==> src/rtl/uart_rx_pkg.sv <==
// Shared types and constants for the UART receive controller slice.
package uart_rx_pkg;

  typedef enum logic [2:0] {
    StIdle,
    StStart,
    StData,
    StParity,
    StStop,
    StCheck
  } state_e;

  localparam int unsigned PRESCALE_8    = 8;
  localparam int unsigned PRESCALE_16   = 16;
  localparam int unsigned PRESCALE_32   = 32;
  localparam int unsigned SAMPLE_OFFSET = 2;
  localparam int unsigned DATA_BITS     = 8;

  function automatic logic prescale_legal(input int unsigned p);
    return (p == PRESCALE_8) || (p == PRESCALE_16) || (p == PRESCALE_32);
  endfunction

endpackage

==> src/rtl/uart_rx_edge_cnt.sv <==
// Oversampling edge counter with wrap detect, plus the data bit index counter.
module uart_rx_edge_cnt
  import uart_rx_pkg::*;
#(
  parameter int unsigned PRESCALE_W = 6
) (
  input  logic                  CLK,
  input  logic                  RST,
  input  logic                  cnt_en,
  input  logic [PRESCALE_W-1:0] prescale,
  input  logic                  bit_start,
  input  logic                  bit_inc,
  input  logic                  bit_clr,
  output logic [PRESCALE_W-1:0] edge_cnt,
  output logic                  edge_wrap,
  output logic [3:0]            bit_count,
  output logic                  bit_last
);

  logic [PRESCALE_W-1:0] edge_cnt_q;
  logic [3:0]            bit_count_q;

  assign edge_cnt  = edge_cnt_q;
  assign bit_count = bit_count_q;
  assign edge_wrap = cnt_en && (edge_cnt_q == prescale - PRESCALE_W'(1));
  assign bit_last  = (bit_count_q == 4'(DATA_BITS));

  always_ff @(posedge CLK) begin
    if (RST) begin
      edge_cnt_q  <= '0;
      bit_count_q <= '0;
    end else begin
      // Held at zero outside the frame so every START begins at edge 0.
      if (!cnt_en || edge_wrap) begin
        edge_cnt_q <= '0;
      end else begin
        edge_cnt_q <= edge_cnt_q + PRESCALE_W'(1);
      end

      if (bit_clr) begin
        bit_count_q <= '0;
      end else if (bit_start) begin
        bit_count_q <= 4'd1;
      end else if (bit_inc) begin
        bit_count_q <= bit_count_q + 4'd1;
      end
    end
  end

endmodule

==> src/rtl/uart_rx_ctrl.sv <==
// UART receive frame controller: start/data/parity/stop sequencing and checker strobes.
module uart_rx_ctrl
  import uart_rx_pkg::*;
#(
  parameter int unsigned PRESCALE_W = 6
) (
  input  logic                  CLK,
  input  logic                  RST,
  input  logic                  RX_IN,
  input  logic                  PAR_EN,
  input  logic [PRESCALE_W-1:0] Prescale,
  input  logic                  Sampled_Bit,
  input  logic                  par_err,
  input  logic                  stp_err,
  input  logic                  strt_glitch,
  output logic                  data_samp_en,
  output logic                  desrializer_en,
  output logic [3:0]            bit_count,
  output logic                  strt_chk_en,
  output logic                  par_chk_en,
  output logic                  stp_chk_en,
  output logic                  DATA_VALID,
  output logic                  frame_err
);

  state_e                state_q;
  logic                  par_en_q;
  logic [PRESCALE_W-1:0] prescale_q;
  logic                  err_q;

  logic [PRESCALE_W-1:0] edge_cnt;
  logic [PRESCALE_W-1:0] pre_samp;
  logic                  at_pre_samp;
  logic                  edge_wrap;
  logic                  bit_last;
  logic                  cnt_en;
  logic                  bit_start;
  logic                  bit_inc;
  logic                  bit_clr;
  logic                  unused_sampled_bit;

  // Strobes are registered, so they are set one edge early to land on the sample point.
  assign pre_samp    = (prescale_q >> 1) + PRESCALE_W'(SAMPLE_OFFSET - 1);
  assign at_pre_samp = (edge_cnt == pre_samp);

  assign cnt_en       = (state_q == StStart) || (state_q == StData) ||
                        (state_q == StParity) || (state_q == StStop);
  assign bit_start    = (state_q == StStart) && edge_wrap;
  assign bit_inc      = (state_q == StData) && edge_wrap && !bit_last;
  assign bit_clr      = (state_q == StData) && edge_wrap && bit_last;
  assign data_samp_en = (state_q != StIdle);

  // The sampled bit goes straight to the deserializer; the controller only times it.
  assign unused_sampled_bit = Sampled_Bit;

  uart_rx_edge_cnt #(
    .PRESCALE_W (PRESCALE_W)
  ) u_edge_cnt (
    .CLK       (CLK),
    .RST       (RST),
    .cnt_en    (cnt_en),
    .prescale  (prescale_q),
    .bit_start (bit_start),
    .bit_inc   (bit_inc),
    .bit_clr   (bit_clr),
    .edge_cnt  (edge_cnt),
    .edge_wrap (edge_wrap),
    .bit_count (bit_count),
    .bit_last  (bit_last)
  );

  always_ff @(posedge CLK) begin
    if (RST) begin
      state_q        <= StIdle;
      par_en_q       <= 1'b0;
      prescale_q     <= '0;
      err_q          <= 1'b0;
      desrializer_en <= 1'b0;
      strt_chk_en    <= 1'b0;
      par_chk_en     <= 1'b0;
      stp_chk_en     <= 1'b0;
      DATA_VALID     <= 1'b0;
      frame_err      <= 1'b0;
    end else begin
      desrializer_en <= 1'b0;
      strt_chk_en    <= 1'b0;
      par_chk_en     <= 1'b0;
      stp_chk_en     <= 1'b0;
      DATA_VALID     <= 1'b0;
      frame_err      <= 1'b0;

      unique case (state_q)
        StIdle: begin
          if (!RX_IN) begin
            state_q    <= StStart;
            par_en_q   <= PAR_EN;
            prescale_q <= Prescale;
          end
        end
        StStart: begin
          if (at_pre_samp) strt_chk_en <= 1'b1;
          if (strt_chk_en && strt_glitch) begin
            state_q   <= StIdle;
            frame_err <= 1'b1;
          end else if (edge_wrap) begin
            state_q <= StData;
          end
        end
        StData: begin
          if (at_pre_samp) desrializer_en <= 1'b1;
          if (edge_wrap && bit_last) state_q <= par_en_q ? StParity : StStop;
        end
        StParity: begin
          if (at_pre_samp) par_chk_en <= 1'b1;
          if (par_chk_en && par_err) err_q <= 1'b1;
          if (edge_wrap) state_q <= StStop;
        end
        StStop: begin
          if (at_pre_samp) stp_chk_en <= 1'b1;
          // Leave right after the stop check so a following start bit is not missed.
          if (stp_chk_en) begin
            state_q    <= StCheck;
            DATA_VALID <= !(err_q || stp_err);
            frame_err  <= err_q || stp_err;
          end
        end
        StCheck: begin
          state_q <= StIdle;
          err_q   <= 1'b0;
        end
        default: state_q <= StIdle;
      endcase
    end
  end

  a_prescale_legal: assert property (@(posedge CLK) disable iff (RST)
    (state_q == StIdle && !RX_IN) |-> prescale_legal(32'(Prescale)));

endmodule

==> config.mk <==
export PLATFORM = ihp-sg13g2
export DESIGN_NAME = uart_rx_ctrl
export DESIGN_NICKNAME = d
export VERILOG_FILES = /design/src/rtl/uart_rx_pkg.sv /design/src/rtl/uart_rx_edge_cnt.sv /design/src/rtl/uart_rx_ctrl.sv
export SDC_FILE = /design/constraint.sdc
export NUM_CORES = 1
export LEC_CHECK = 0
export BUFFER_PORTS_ARGS = -buffer_cell sg13g2_buf_2
export CAP_MARGIN = 0
export CORE_MARGIN = 25
export CORE_UTILIZATION = 60
export CTS_BUF_LIST = sg13g2_buf_16
export CTS_CLUSTER_SIZE = 7
export DETAILED_ROUTE_END_ITERATION = 7
export GPL_ROUTABILITY_DRIVEN = 1
export GPL_TIMING_DRIVEN = 0
export PLACE_DENSITY = 0.83
export SLEW_MARGIN = 20
export SYNTH_ARGS = -nofsm -noshare
export SYNTH_HDL_FRONTEND = slang
export SYNTH_SLANG_ARGS = --single-unit
==> constraint.sdc <==
create_clock -name CLK -period 3.3 [get_ports CLK]
set_input_delay 0.495 -clock CLK [delete_from_list [all_inputs] [get_ports CLK]]
set_output_delay 0.495 -clock CLK [all_outputs]
set_load 0.005 [all_outputs]
==> flow_summary.ini, run 1 <==
[yosys]
synthMuxAreaShare = 0.0185
synth-xor-area-share = 0.0689
synthSimpleGateAreaFrac = 0.293
synth_area_leaders = dfrbpq_1 45%, nor2_1 6.2%, a21oi_1 5.5%
netlist_area_um2 = 2950
yosysSeqAreaShare = 0.448
yosys.cell_count.top_type = dfrbpq_1
synth_top_cell_area_share = 0.448
synth_commonest_cells = 27 x dfrbpq_1, 25 x nor2_1, 19 x nand2_1, 18 x a21oi_1, 13 x nor2b_1
synth_comb_area_leader = simple AND/OR/NAND/NOR gates
ys_seq_elements = 27
synth_cell_types = 30
syn_avg_cell_area_um2 = 15.4
synthCells = 192
synth_compound_area_frac = 0.119
synth_top_area_cell = dfrbpq_1
yosysWarnings = 1
ys.flop_type = dfrbpq_1

[route]
drt_wl_total_um = 5400
avgRoutedWirePerCell_um = 21.3
wl_metal3_um = 1780
ant_nets = 0
dr_total_vias = 1466
viasPerCell = 5.77
drtIter0Drc = 128
dr_wl_metal4_um = 231
wl_metal2_um = 3380
first_pass_iters = 4
post-route-drc-count = 0
highest_layer = Metal5

[layout]
final_util = 0.767
nNetsFinal = 269
drive_gt1_frac = 0.138
area_growth_pct = 23.1
n_antenna_cell = 0
design_area_um2 = 3630

[sta]
fmax_mhz = 585
setup_violations = 0
slew_headroom = 0.823
finalCriticalPeriod_ns = 1.71
final_max_slew_viol_count = 0
holdWs_ns = 0.292
fin_skew_ns = 0.000902
drv_fanout = 0
worstMarginPinSlew_ns = 0.444
tns_ns = 0
finalCritPeriodShare = 0.518
report.final.hold_viol_count = 0
grt_setup_unrepaired = no

[global_routing]
grt_antenna_before_repair = 0
overflow = 0
grt_max_degree = 9
grt_pass1_vias = 1480
grt_use_total = 0.0554
grt_pass1_wl_um = 8930

[placed_design]
placedInstanceArea_um2 = 3400
hpwl_um = 4410
io_buffers = 23
gp_congestion = 0.459

[clock_network]
cts_tree = built
cts_setup_buffers = 0
path_clk_slew_ns = 0.02
clk_latency_ns = 0.13
cts-root-buf = buf_16
cts.sinks = 27
cts_resized = 0
cts_buffers = 5
clk_path_buf_depth = 2
h-tree-depth = 2
ctsHoldBuffers = 0

[floorplan]
dieArea_um2 = 14400
num_rows = 18
io-pin-count = 25
initial_utilization = 0.623
die_h_um = 120
die_w_um = 120
tapCellCount = 0
coreArea_um2 = 4740

[pwr]
power_density_nw_per_um2 = 293
p_sw_frac = 0.232
combPwrFrac = 0.225
p_leak_nw = 89.7
power_frac_seq = 0.482
clockPowerShare = 0.292
peakVddDrop_mv = 2.03
internal_power_mw = 0.816
switchingPower_mw = 0.246

[status]
outcome = finished clean

[setup_path]
crit_slowest_cell = or4_1
crit_type = register to register
cp-start-kind = register
path_buf_inv = 4
crit_chain = buf_8 > buf_1 > or4_1 > nor4_2 > a221oi_1 > or3_1 > buf_4 > buf_1 > or4_1 > a21oi_1
required_ns = 3.30
crit_fanout = 8
crit_family = simple AND/OR/NAND/NOR gates
cpPeakStageDelay_ns = 0.25
end_kind = register
critical_path_arrival_ns = 1.71

[worst_hold_path]
hold_path.class = register to register

[job]
drv_cap = 0
==> power by group through the flow <==
| stage | combinational, mW | sequential [mW] | clock [mW] |
|---|---|---|---|
| floorplan | 0.180 | 0.509 | 0 |
| global placement | 0.217 | 0.514 | 0 |
| detailed placement | 0.236 | 0.516 | 0 |
| CTS | 0.237 | 0.513 | 0.315 |
| global route | 0.268 | 0.516 | 0.329 |
| finish | 0.239 | 0.512 | 0.311 |
==> flip-flops by register name, indices dropped and copies added, names as in the netlist <==
register              count
prescale_q                6
u_edge_cnt.edge_cnt       6
u_edge_cnt.bit_count      4
state_q                   3
DATA_VALID                1
desrializer_en            1
err_q                     1
frame_err                 1
par_chk_en                1
par_en_q                  1
stp_chk_en                1
strt_chk_en               1
==> stage by stage <==
step / worst slack [ns] / cells / power (mW)
6_report: 1.59 / 254 / 1.06
5_1_grt: 1.47 / 254 / 1.11
4_1_cts: 1.57 / 254 / 1.07
3_5_place_dp: 1.59 / 248 / 0.752
3_3_place_gp: 1.88 / 241 / 0.731
2_1_floorplan: 1.98 / 218 / 0.688
==> routing by layer <==
metal / track usage / vias up
Metal5: 0 / -
Metal4: 0.00132 / 6
Metal3: 0.0679 / 62
Metal2: 0.165 / 621
Metal1: - / 777
==> worst paths after layout <==
path              slack [ns]                  startpoint  cells after the start                              endpoint
hold / removal          0.29          err_q$_SDFFE_PP0P_                      1                 DATA_VALID$_SDFF_PP0_
setup / recovery        1.59  prescale_q[1]$_SDFFE_PP0P_                     10  u_edge_cnt.bit_count[2]$_SDFFE_PP0P_
hold reg to reg         0.29          err_q$_SDFFE_PP0P_                      1                 DATA_VALID$_SDFF_PP0_
setup reg to reg        1.59  prescale_q[1]$_SDFFE_PP0P_                     10  u_edge_cnt.bit_count[2]$_SDFFE_PP0P_
==> cell type report <==
cell class	instances	area (µm²)
Buffer	9	114
Clock buffer	5	227
Clock inverter	1	5.44
Fill cell	220	1100
Inverter	6	32.7
Multi-Input combinational cell	149	1470
Sequential cell	27	1320
Tie cell	27	196
Timing Repair Buffer	30	259
==> cell families (layout without fill, tap and decap cells) <==
family                 count (synthesis)  count (layout)
AND/OR/NAND/NOR                       96              96
AO/OA/AOI/OAI                         36              36
flip-flops                            27              27
buffers and inverters                 15              51
XOR/XNOR                              14              14
multiplexers                           3               3
other                                  1              27
==> placed cells by master, fill, tap and decap left out, types with 7 or more instances in the layout <==
master    synthesis  final
tiehi             1     27
buf_2             1     24
o21ai_1          10     10
nand2_1          19     19
a21oi_1          18     18
nor2b_1          13     13
buf_1             4     11
inv_1             6      7
dfrbpq_1         27     27
xnor2_1           9      9
nor2_1           25     25
Power figures use the tool's default switching activity.
==> run 2: changes to the inputs <==
--- a/config.mk
+++ b/config.mk
@@ -8,13 +8,13 @@
 export BUFFER_PORTS_ARGS = -buffer_cell sg13g2_buf_2
 export CAP_MARGIN = 0
 export CORE_MARGIN = 25
-export CORE_UTILIZATION = 60
+export CORE_UTILIZATION = 52
 export CTS_BUF_LIST = sg13g2_buf_16
 export CTS_CLUSTER_SIZE = 7
 export DETAILED_ROUTE_END_ITERATION = 7
 export GPL_ROUTABILITY_DRIVEN = 1
 export GPL_TIMING_DRIVEN = 0
-export PLACE_DENSITY = 0.83
+export PLACE_DENSITY = 0.77
 export SLEW_MARGIN = 20
 export SYNTH_ARGS = -nofsm -noshare
 export SYNTH_HDL_FRONTEND = slang
==> constraint.sdc (replaced) <==
create_clock -name CLK -period 1.55 [get_ports CLK]
set_input_delay 0.2325 -clock CLK [delete_from_list [all_inputs] [get_ports CLK]]
set_output_delay 0.2325 -clock CLK [all_outputs]
set_load 0.005 [all_outputs]
==> run 2 against run 1 <==
Effect of this change:
- global-route usage is 0.57 points lower
- highest routed layer is now Metal4
- clock-buffer cell count stayed put
- largest power group unchanged
- sequential share of layout area down 0.36 points
==> flow_summary.ini, run 2 (synthesized netlist as in run 1, its figures left out) <==
[status]
outcome = finished clean

[sta]
grt_setup_unrepaired = yes
fmax_mhz = 677
slew_headroom = 0.863
final_max_slew_viol_count = 0
setup_violations = 0
finalCriticalPeriod_ns = 1.48
report.final.hold_viol_count = 0
worstMarginPinSlew_ns = 0.343
finalCritPeriodShare = 0.953
drv_fanout = 0
fin_skew_ns = 0.000700

[layout]
drive_gt1_frac = 0.161
area_growth_pct = 24.5
nFillCells = 289
design_area_um2 = 3670
n_antenna_cell = 0
nNetsFinal = 270
final_common_cell = tiehi
layout_common_cells = 27 x tiehi, 26 x dfrbpq_1, 25 x nor2_1
layoutNonFillerInstCount = 255

[floorplan]
die_h_um = 125
initial_utilization = 0.549
io-pin-count = 25
dieArea_um2 = 15700
die_w_um = 125
coreArea_um2 = 5380
num_rows = 19
tapCellCount = 0

[setup_path]
crit_fanout = 8
critPathCapture = stp_chk_en$_SDFF_PP0_
reg2reg_from = prescale_q[2]$_SDFFE_PP0P_
critical_path_arrival_ns = 1.49
crit_slowest_cell = nor4_1
r2r_setup_slack_ns = 0.07
critPathMostFrequentCell = buf_4
r2r_end = stp_chk_en$_SDFF_PP0_
crit_type = register to register
cp-start-kind = register
crit_start = prescale_q[2]$_SDFFE_PP0P_
cp.depth = 7
required_ns = 1.56
crit_family = simple AND/OR/NAND/NOR gates
rr_worst_depth = 7
path_buf_inv = 2
end_kind = register
cpPeakStageDelay_ns = 0.32
crit_chain = buf_4 > buf_4 > nand4_1 > o21ai_1 > a22oi_1 > nor4_1 > nor2b_1

[route]
first_pass_iters = 4
drt_wl_total_um = 5290
ant_nets = 0
dr_total_vias = 1383
drtIter0Drc = 60
avgRoutedWirePerCell_um = 20.7
post-route-drc-count = 0
viasPerCell = 5.42

[clock_network]
path_clk_slew_ns = 0.02
clk_path_buf_depth = 2
cts-root-buf = buf_16
cts.sinks = 27
clk_latency_ns = 0.13
h-tree-depth = 2
cts_buffers = 5
cts_tree = built

[pwr]
p_leak_nw = 123
power_density_nw_per_um2 = 621
peakVddDrop_mv = 4.14
power_mw = 2.28

[global_routing]
grt_antenna_before_repair = 0
grt_pass1_wl_um = 8850
grt_max_degree = 9
overflow = 0
grt_pass1_vias = 1469
grt_use_total = 0.0497

[placed_design]
placedInstanceArea_um2 = 3400
io_buffers = 23
gp_congestion = 0.468
hpwl_um = 4250
dp_cells = 248

[job]
drv_cap = 0

[worst_hold_path]
hold_path.class = primary input to register
[run 2: cell types whose count changed in the layout (fill, tap and decap cells not counted), sizes merged]
| cell | delta |
|---|---|
| buf | +1 |
[run 2: final cells by class]
cell class | instances | area (µm²) | share of cell area
buffer | 9 | 114 | 0.0311
clock buffer | 5 | 227 | 0.0618
timing repair buffer | 31 | 296 | 0.0805
clock inverter | 1 | 5.44 | 0.00148
multi-input combinational | 149 | 1480 | 0.402
inverter | 6 | 32.7 | 0.00889
tie | 27 | 196 | 0.0534
sequential | 27 | 1320 | 0.361
[run 2: what timing repair did]
item,in CTS,in global routing
hold buffers,0,0
pin swaps,0,4
endpoints found under the setup margin,6,12
setup buffers,0,1
gates resized for setup,7,1
[run 2: worst min path at each step]
stage                        from                    end  slack [ns]  depth (start not counted)
3_3_place_gp   err_q$_SDFFE_PP0P_  DATA_VALID$_SDFF_PP0_        0.28                          1
4_1_cts                   stp_err  DATA_VALID$_SDFF_PP0_        0.23                          2
3_5_place_dp   err_q$_SDFFE_PP0P_  DATA_VALID$_SDFF_PP0_        0.29                          1
2_1_floorplan  err_q$_SDFFE_PP0P_  DATA_VALID$_SDFF_PP0_        0.27                          1
6_report                  stp_err  DATA_VALID$_SDFF_PP0_        0.24                          2
5_1_grt                   stp_err  DATA_VALID$_SDFF_PP0_        0.24                          2
[run 2: layer usage]
metal	wire length, µm	track usage
Metal3	1970	0.0672
Metal5	0	0
Metal4	59	0
Metal2	3260	0.141
[run 2: stage by stage]
stage,setup slack [ns],TNS [ns],util,hold WS (ns)
floorplan,0.229,0,-,0.265
global placement,0.102,0,0.622,0.277
detailed placement,-0.120,-0.450,0.632,0.285
CTS,0.0132,0,0.679,0.229
global route,-0.0202,-0.0411,0.683,0.236
finish,0.0722,0,0.683,0.240
[run 2: power breakdown]
group	internal, mW	switching (mW)
Combinational	0.241	0.282
Clock	0.472	0.194
Sequential	1.04	0.0508
Total	1.75	0.526
==> run 3: changes to the inputs <==
--- a/config.mk
+++ b/config.mk
@@ -7,6 +7,7 @@
 export LEC_CHECK = 0
 export BUFFER_PORTS_ARGS = -buffer_cell sg13g2_buf_2
 export CAP_MARGIN = 0
+export CORE_ASPECT_RATIO = 1.4
 export CORE_MARGIN = 25
 export CORE_UTILIZATION = 52
 export CTS_BUF_LIST = sg13g2_buf_16
==> run 3 against run 2 <==
Effect of this change:
- non-clock buffer count unchanged
- worst setup slack hardly changed
- critical path type unchanged
- register-to-register slack is essentially flat
- die area up 0.69%
- global-route usage shrank 0.15 points
==> flow_summary.ini, run 3 (synthesized netlist as in run 1, its figures left out) <==
[placed_design]
io_buffers = 23
pre_cts_ws_ns = -0.129
gp_congestion = 0.469
placedInstanceArea_um2 = 3400
hpwl_um = 4080

[worst_hold_path]
holdCritStartpoint = stp_err
hold_path.class = primary input to register
whs_endpoint = DATA_VALID$_SDFF_PP0_
hold_depth = 2

[route]
drt_wl_total_um = 5240
avgRoutedWirePerCell_um = 20.5
first_pass_iters = 4
drtIter0Drc = 123
ant_nets = 0
viasPerCell = 5.50
post-route-drc-count = 0
dr_total_vias = 1403

[floorplan]
initial_utilization = 0.540
die_w_um = 114
io-pin-count = 25
tapCellCount = 0
coreArea_um2 = 5470
die_h_um = 139
num_rows = 23
dieArea_um2 = 15800

[sta]
fin_skew_ns = 0.000657
worstMarginPinSlew_ns = 0.310
drv_fanout = 0
slew_headroom = 0.876
fin_ws_ns = 0.0723
report.final.hold_viol_count = 0
fmax_mhz = 677
finalCritPeriodShare = 0.953
finalCriticalPeriod_ns = 1.48
setup_violations = 0
final_max_slew_viol_count = 0
grt_setup_unrepaired = yes

[clock_network]
cts_buffers = 5
ctsHoldBuffers = 0
clk_path_buf_depth = 2
path_clk_slew_ns = 0.02
cts_tree = built
h-tree-depth = 2
cts.sinks = 27
clk_latency_ns = 0.13
cts-root-buf = buf_16

[setup_path]
crit_family = simple AND/OR/NAND/NOR gates
crit_type = register to register
cpPeakStageDelay_ns = 0.21
r2r_end = u_edge_cnt.bit_count[1]$_SDFFE_PP0P_
reg2reg_from = prescale_q[2]$_SDFFE_PP0P_
end_kind = register
path_buf_inv = 4
crit_slowest_cell = or4_1
rr_worst_depth = 10
critPathMostFrequentCell = buf_4
crit_chain = buf_4 > buf_4 > nor2b_1 > mux2_1 > a21oi_1 > or3_1 > buf_4 > buf_4 > or4_1 > a21oi_2
critical_path_arrival_ns = 1.49
required_ns = 1.56
r2r_setup_slack_ns = 0.07
crit_fanout = 8
cp-start-kind = register

[layout]
multi_input_area_um2 = 1500
nNetsFinal = 270
design_area_um2 = 3690
area_growth_pct = 25.2
n_antenna_cell = 0
drive_gt1_frac = 0.173
register_area_um2 = 1320
final_common_cell = tiehi
nFillCells = 296
layout_common_cells = 27 x tiehi, 26 x dfrbpq_1, 24 x buf_2, 24 x nor2_1, 19 x nand2_1

[pwr]
switchingPower_mw = 0.529
combPwrFrac = 0.229
peakVddDrop_mv = 10.2
internal_power_mw = 1.75
power_density_nw_per_um2 = 618
clockPowerShare = 0.292
p_sw_frac = 0.232
p_leak_nw = 128
power_frac_seq = 0.479

[global_routing]
grt_pass1_wl_um = 8350
grt_max_degree = 9
overflow = 0
grt_antenna_before_repair = 0
grt_use_total = 0.0483
grt_pass1_vias = 1347

[job]
drv_cap = 0

[status]
outcome = finished clean
-- run 3: worst max-delay path by stage --
| stage | to | from | cells past startpoint | slack (ns) |
|---|---|---|---|---|
| after floorplan | state_q[1]$_SDFFE_PP0P_ | prescale_q[1]$_SDFFE_PP0P_ | 8 | 0.23 |
| after global placement | u_edge_cnt.edge_cnt[2]$_SDFF_PP0_ | prescale_q[0]$_SDFFE_PP0P_ | 7 | 0.11 |
| after detailed placement | u_edge_cnt.bit_count[3]$_SDFFE_PP0P_ | prescale_q[1]$_SDFFE_PP0P_ | 10 | -0.13 |
| after CTS | u_edge_cnt.bit_count[3]$_SDFFE_PP0P_ | prescale_q[2]$_SDFFE_PP0P_ | 10 | 0.001 |
| after global routing | u_edge_cnt.bit_count[2]$_SDFFE_PP0P_ | prescale_q[2]$_SDFFE_PP0P_ | 10 | -0.02 |
| final | u_edge_cnt.bit_count[1]$_SDFFE_PP0P_ | prescale_q[2]$_SDFFE_PP0P_ | 10 | 0.07 |
-- run 3: worst register-to-register path, stage by stage, from the launching register on --
cell	delay [ns]
dfrbpq_1	0.19
buf_4	0.11
buf_4	0.11
nor2b_1	0.12
mux2_1	0.12
a21oi_1	0.07
or3_1	0.17
buf_4	0.09
buf_4	0.09
or4_1	0.21
a21oi_2	0.07
-- run 3: through the flow --
step                      cells  hold WS, ns  utilization  total power, mW  setup TNS (ns)
after global placement      241        0.279        0.612             1.57               0
after global routing        255        0.218        0.676             2.38         -0.0403
after CTS                   254        0.218        0.669             2.27               0
final                       255        0.225        0.676             2.28               0
after floorplan             218        0.265            -             1.47               0
after detailed placement    248        0.281        0.622             1.59          -0.693
-- run 3: power by group through the flow --
stage,clock (mW),sequential (mW),combinational (mW)
5_1_grt,0.701,1.10,0.583
3_5_place_dp,0,1.10,0.497
6_report,0.666,1.09,0.523
4_1_cts,0.676,1.09,0.506
2_1_floorplan,0,1.08,0.383
3_3_place_gp,0,1.10,0.475
-- run 3: final cells by class --
cell class / instances / area share
sequential: 27 / 0.359
inverter: 6 / 0.00884
timing repair buffer: 31 / 0.0801
buffer: 9 / 0.0309
multi-input combinational: 149 / 0.406
clock inverter: 1 / 0.00147
clock buffer: 5 / 0.0614
tie: 27 / 0.0530
-- run 3: routing by layer --
layer   track usage  wire (µm)
Metal5            0          0
Metal4            0         85
Metal3       0.0600       1830
Metal2        0.142       3320
-- run 3: repair_timing --
action                     CTS  global route
setup endpoints to repair   10            12
setup buffers                0             1
resized for setup            7             4
pin swaps                    0             4
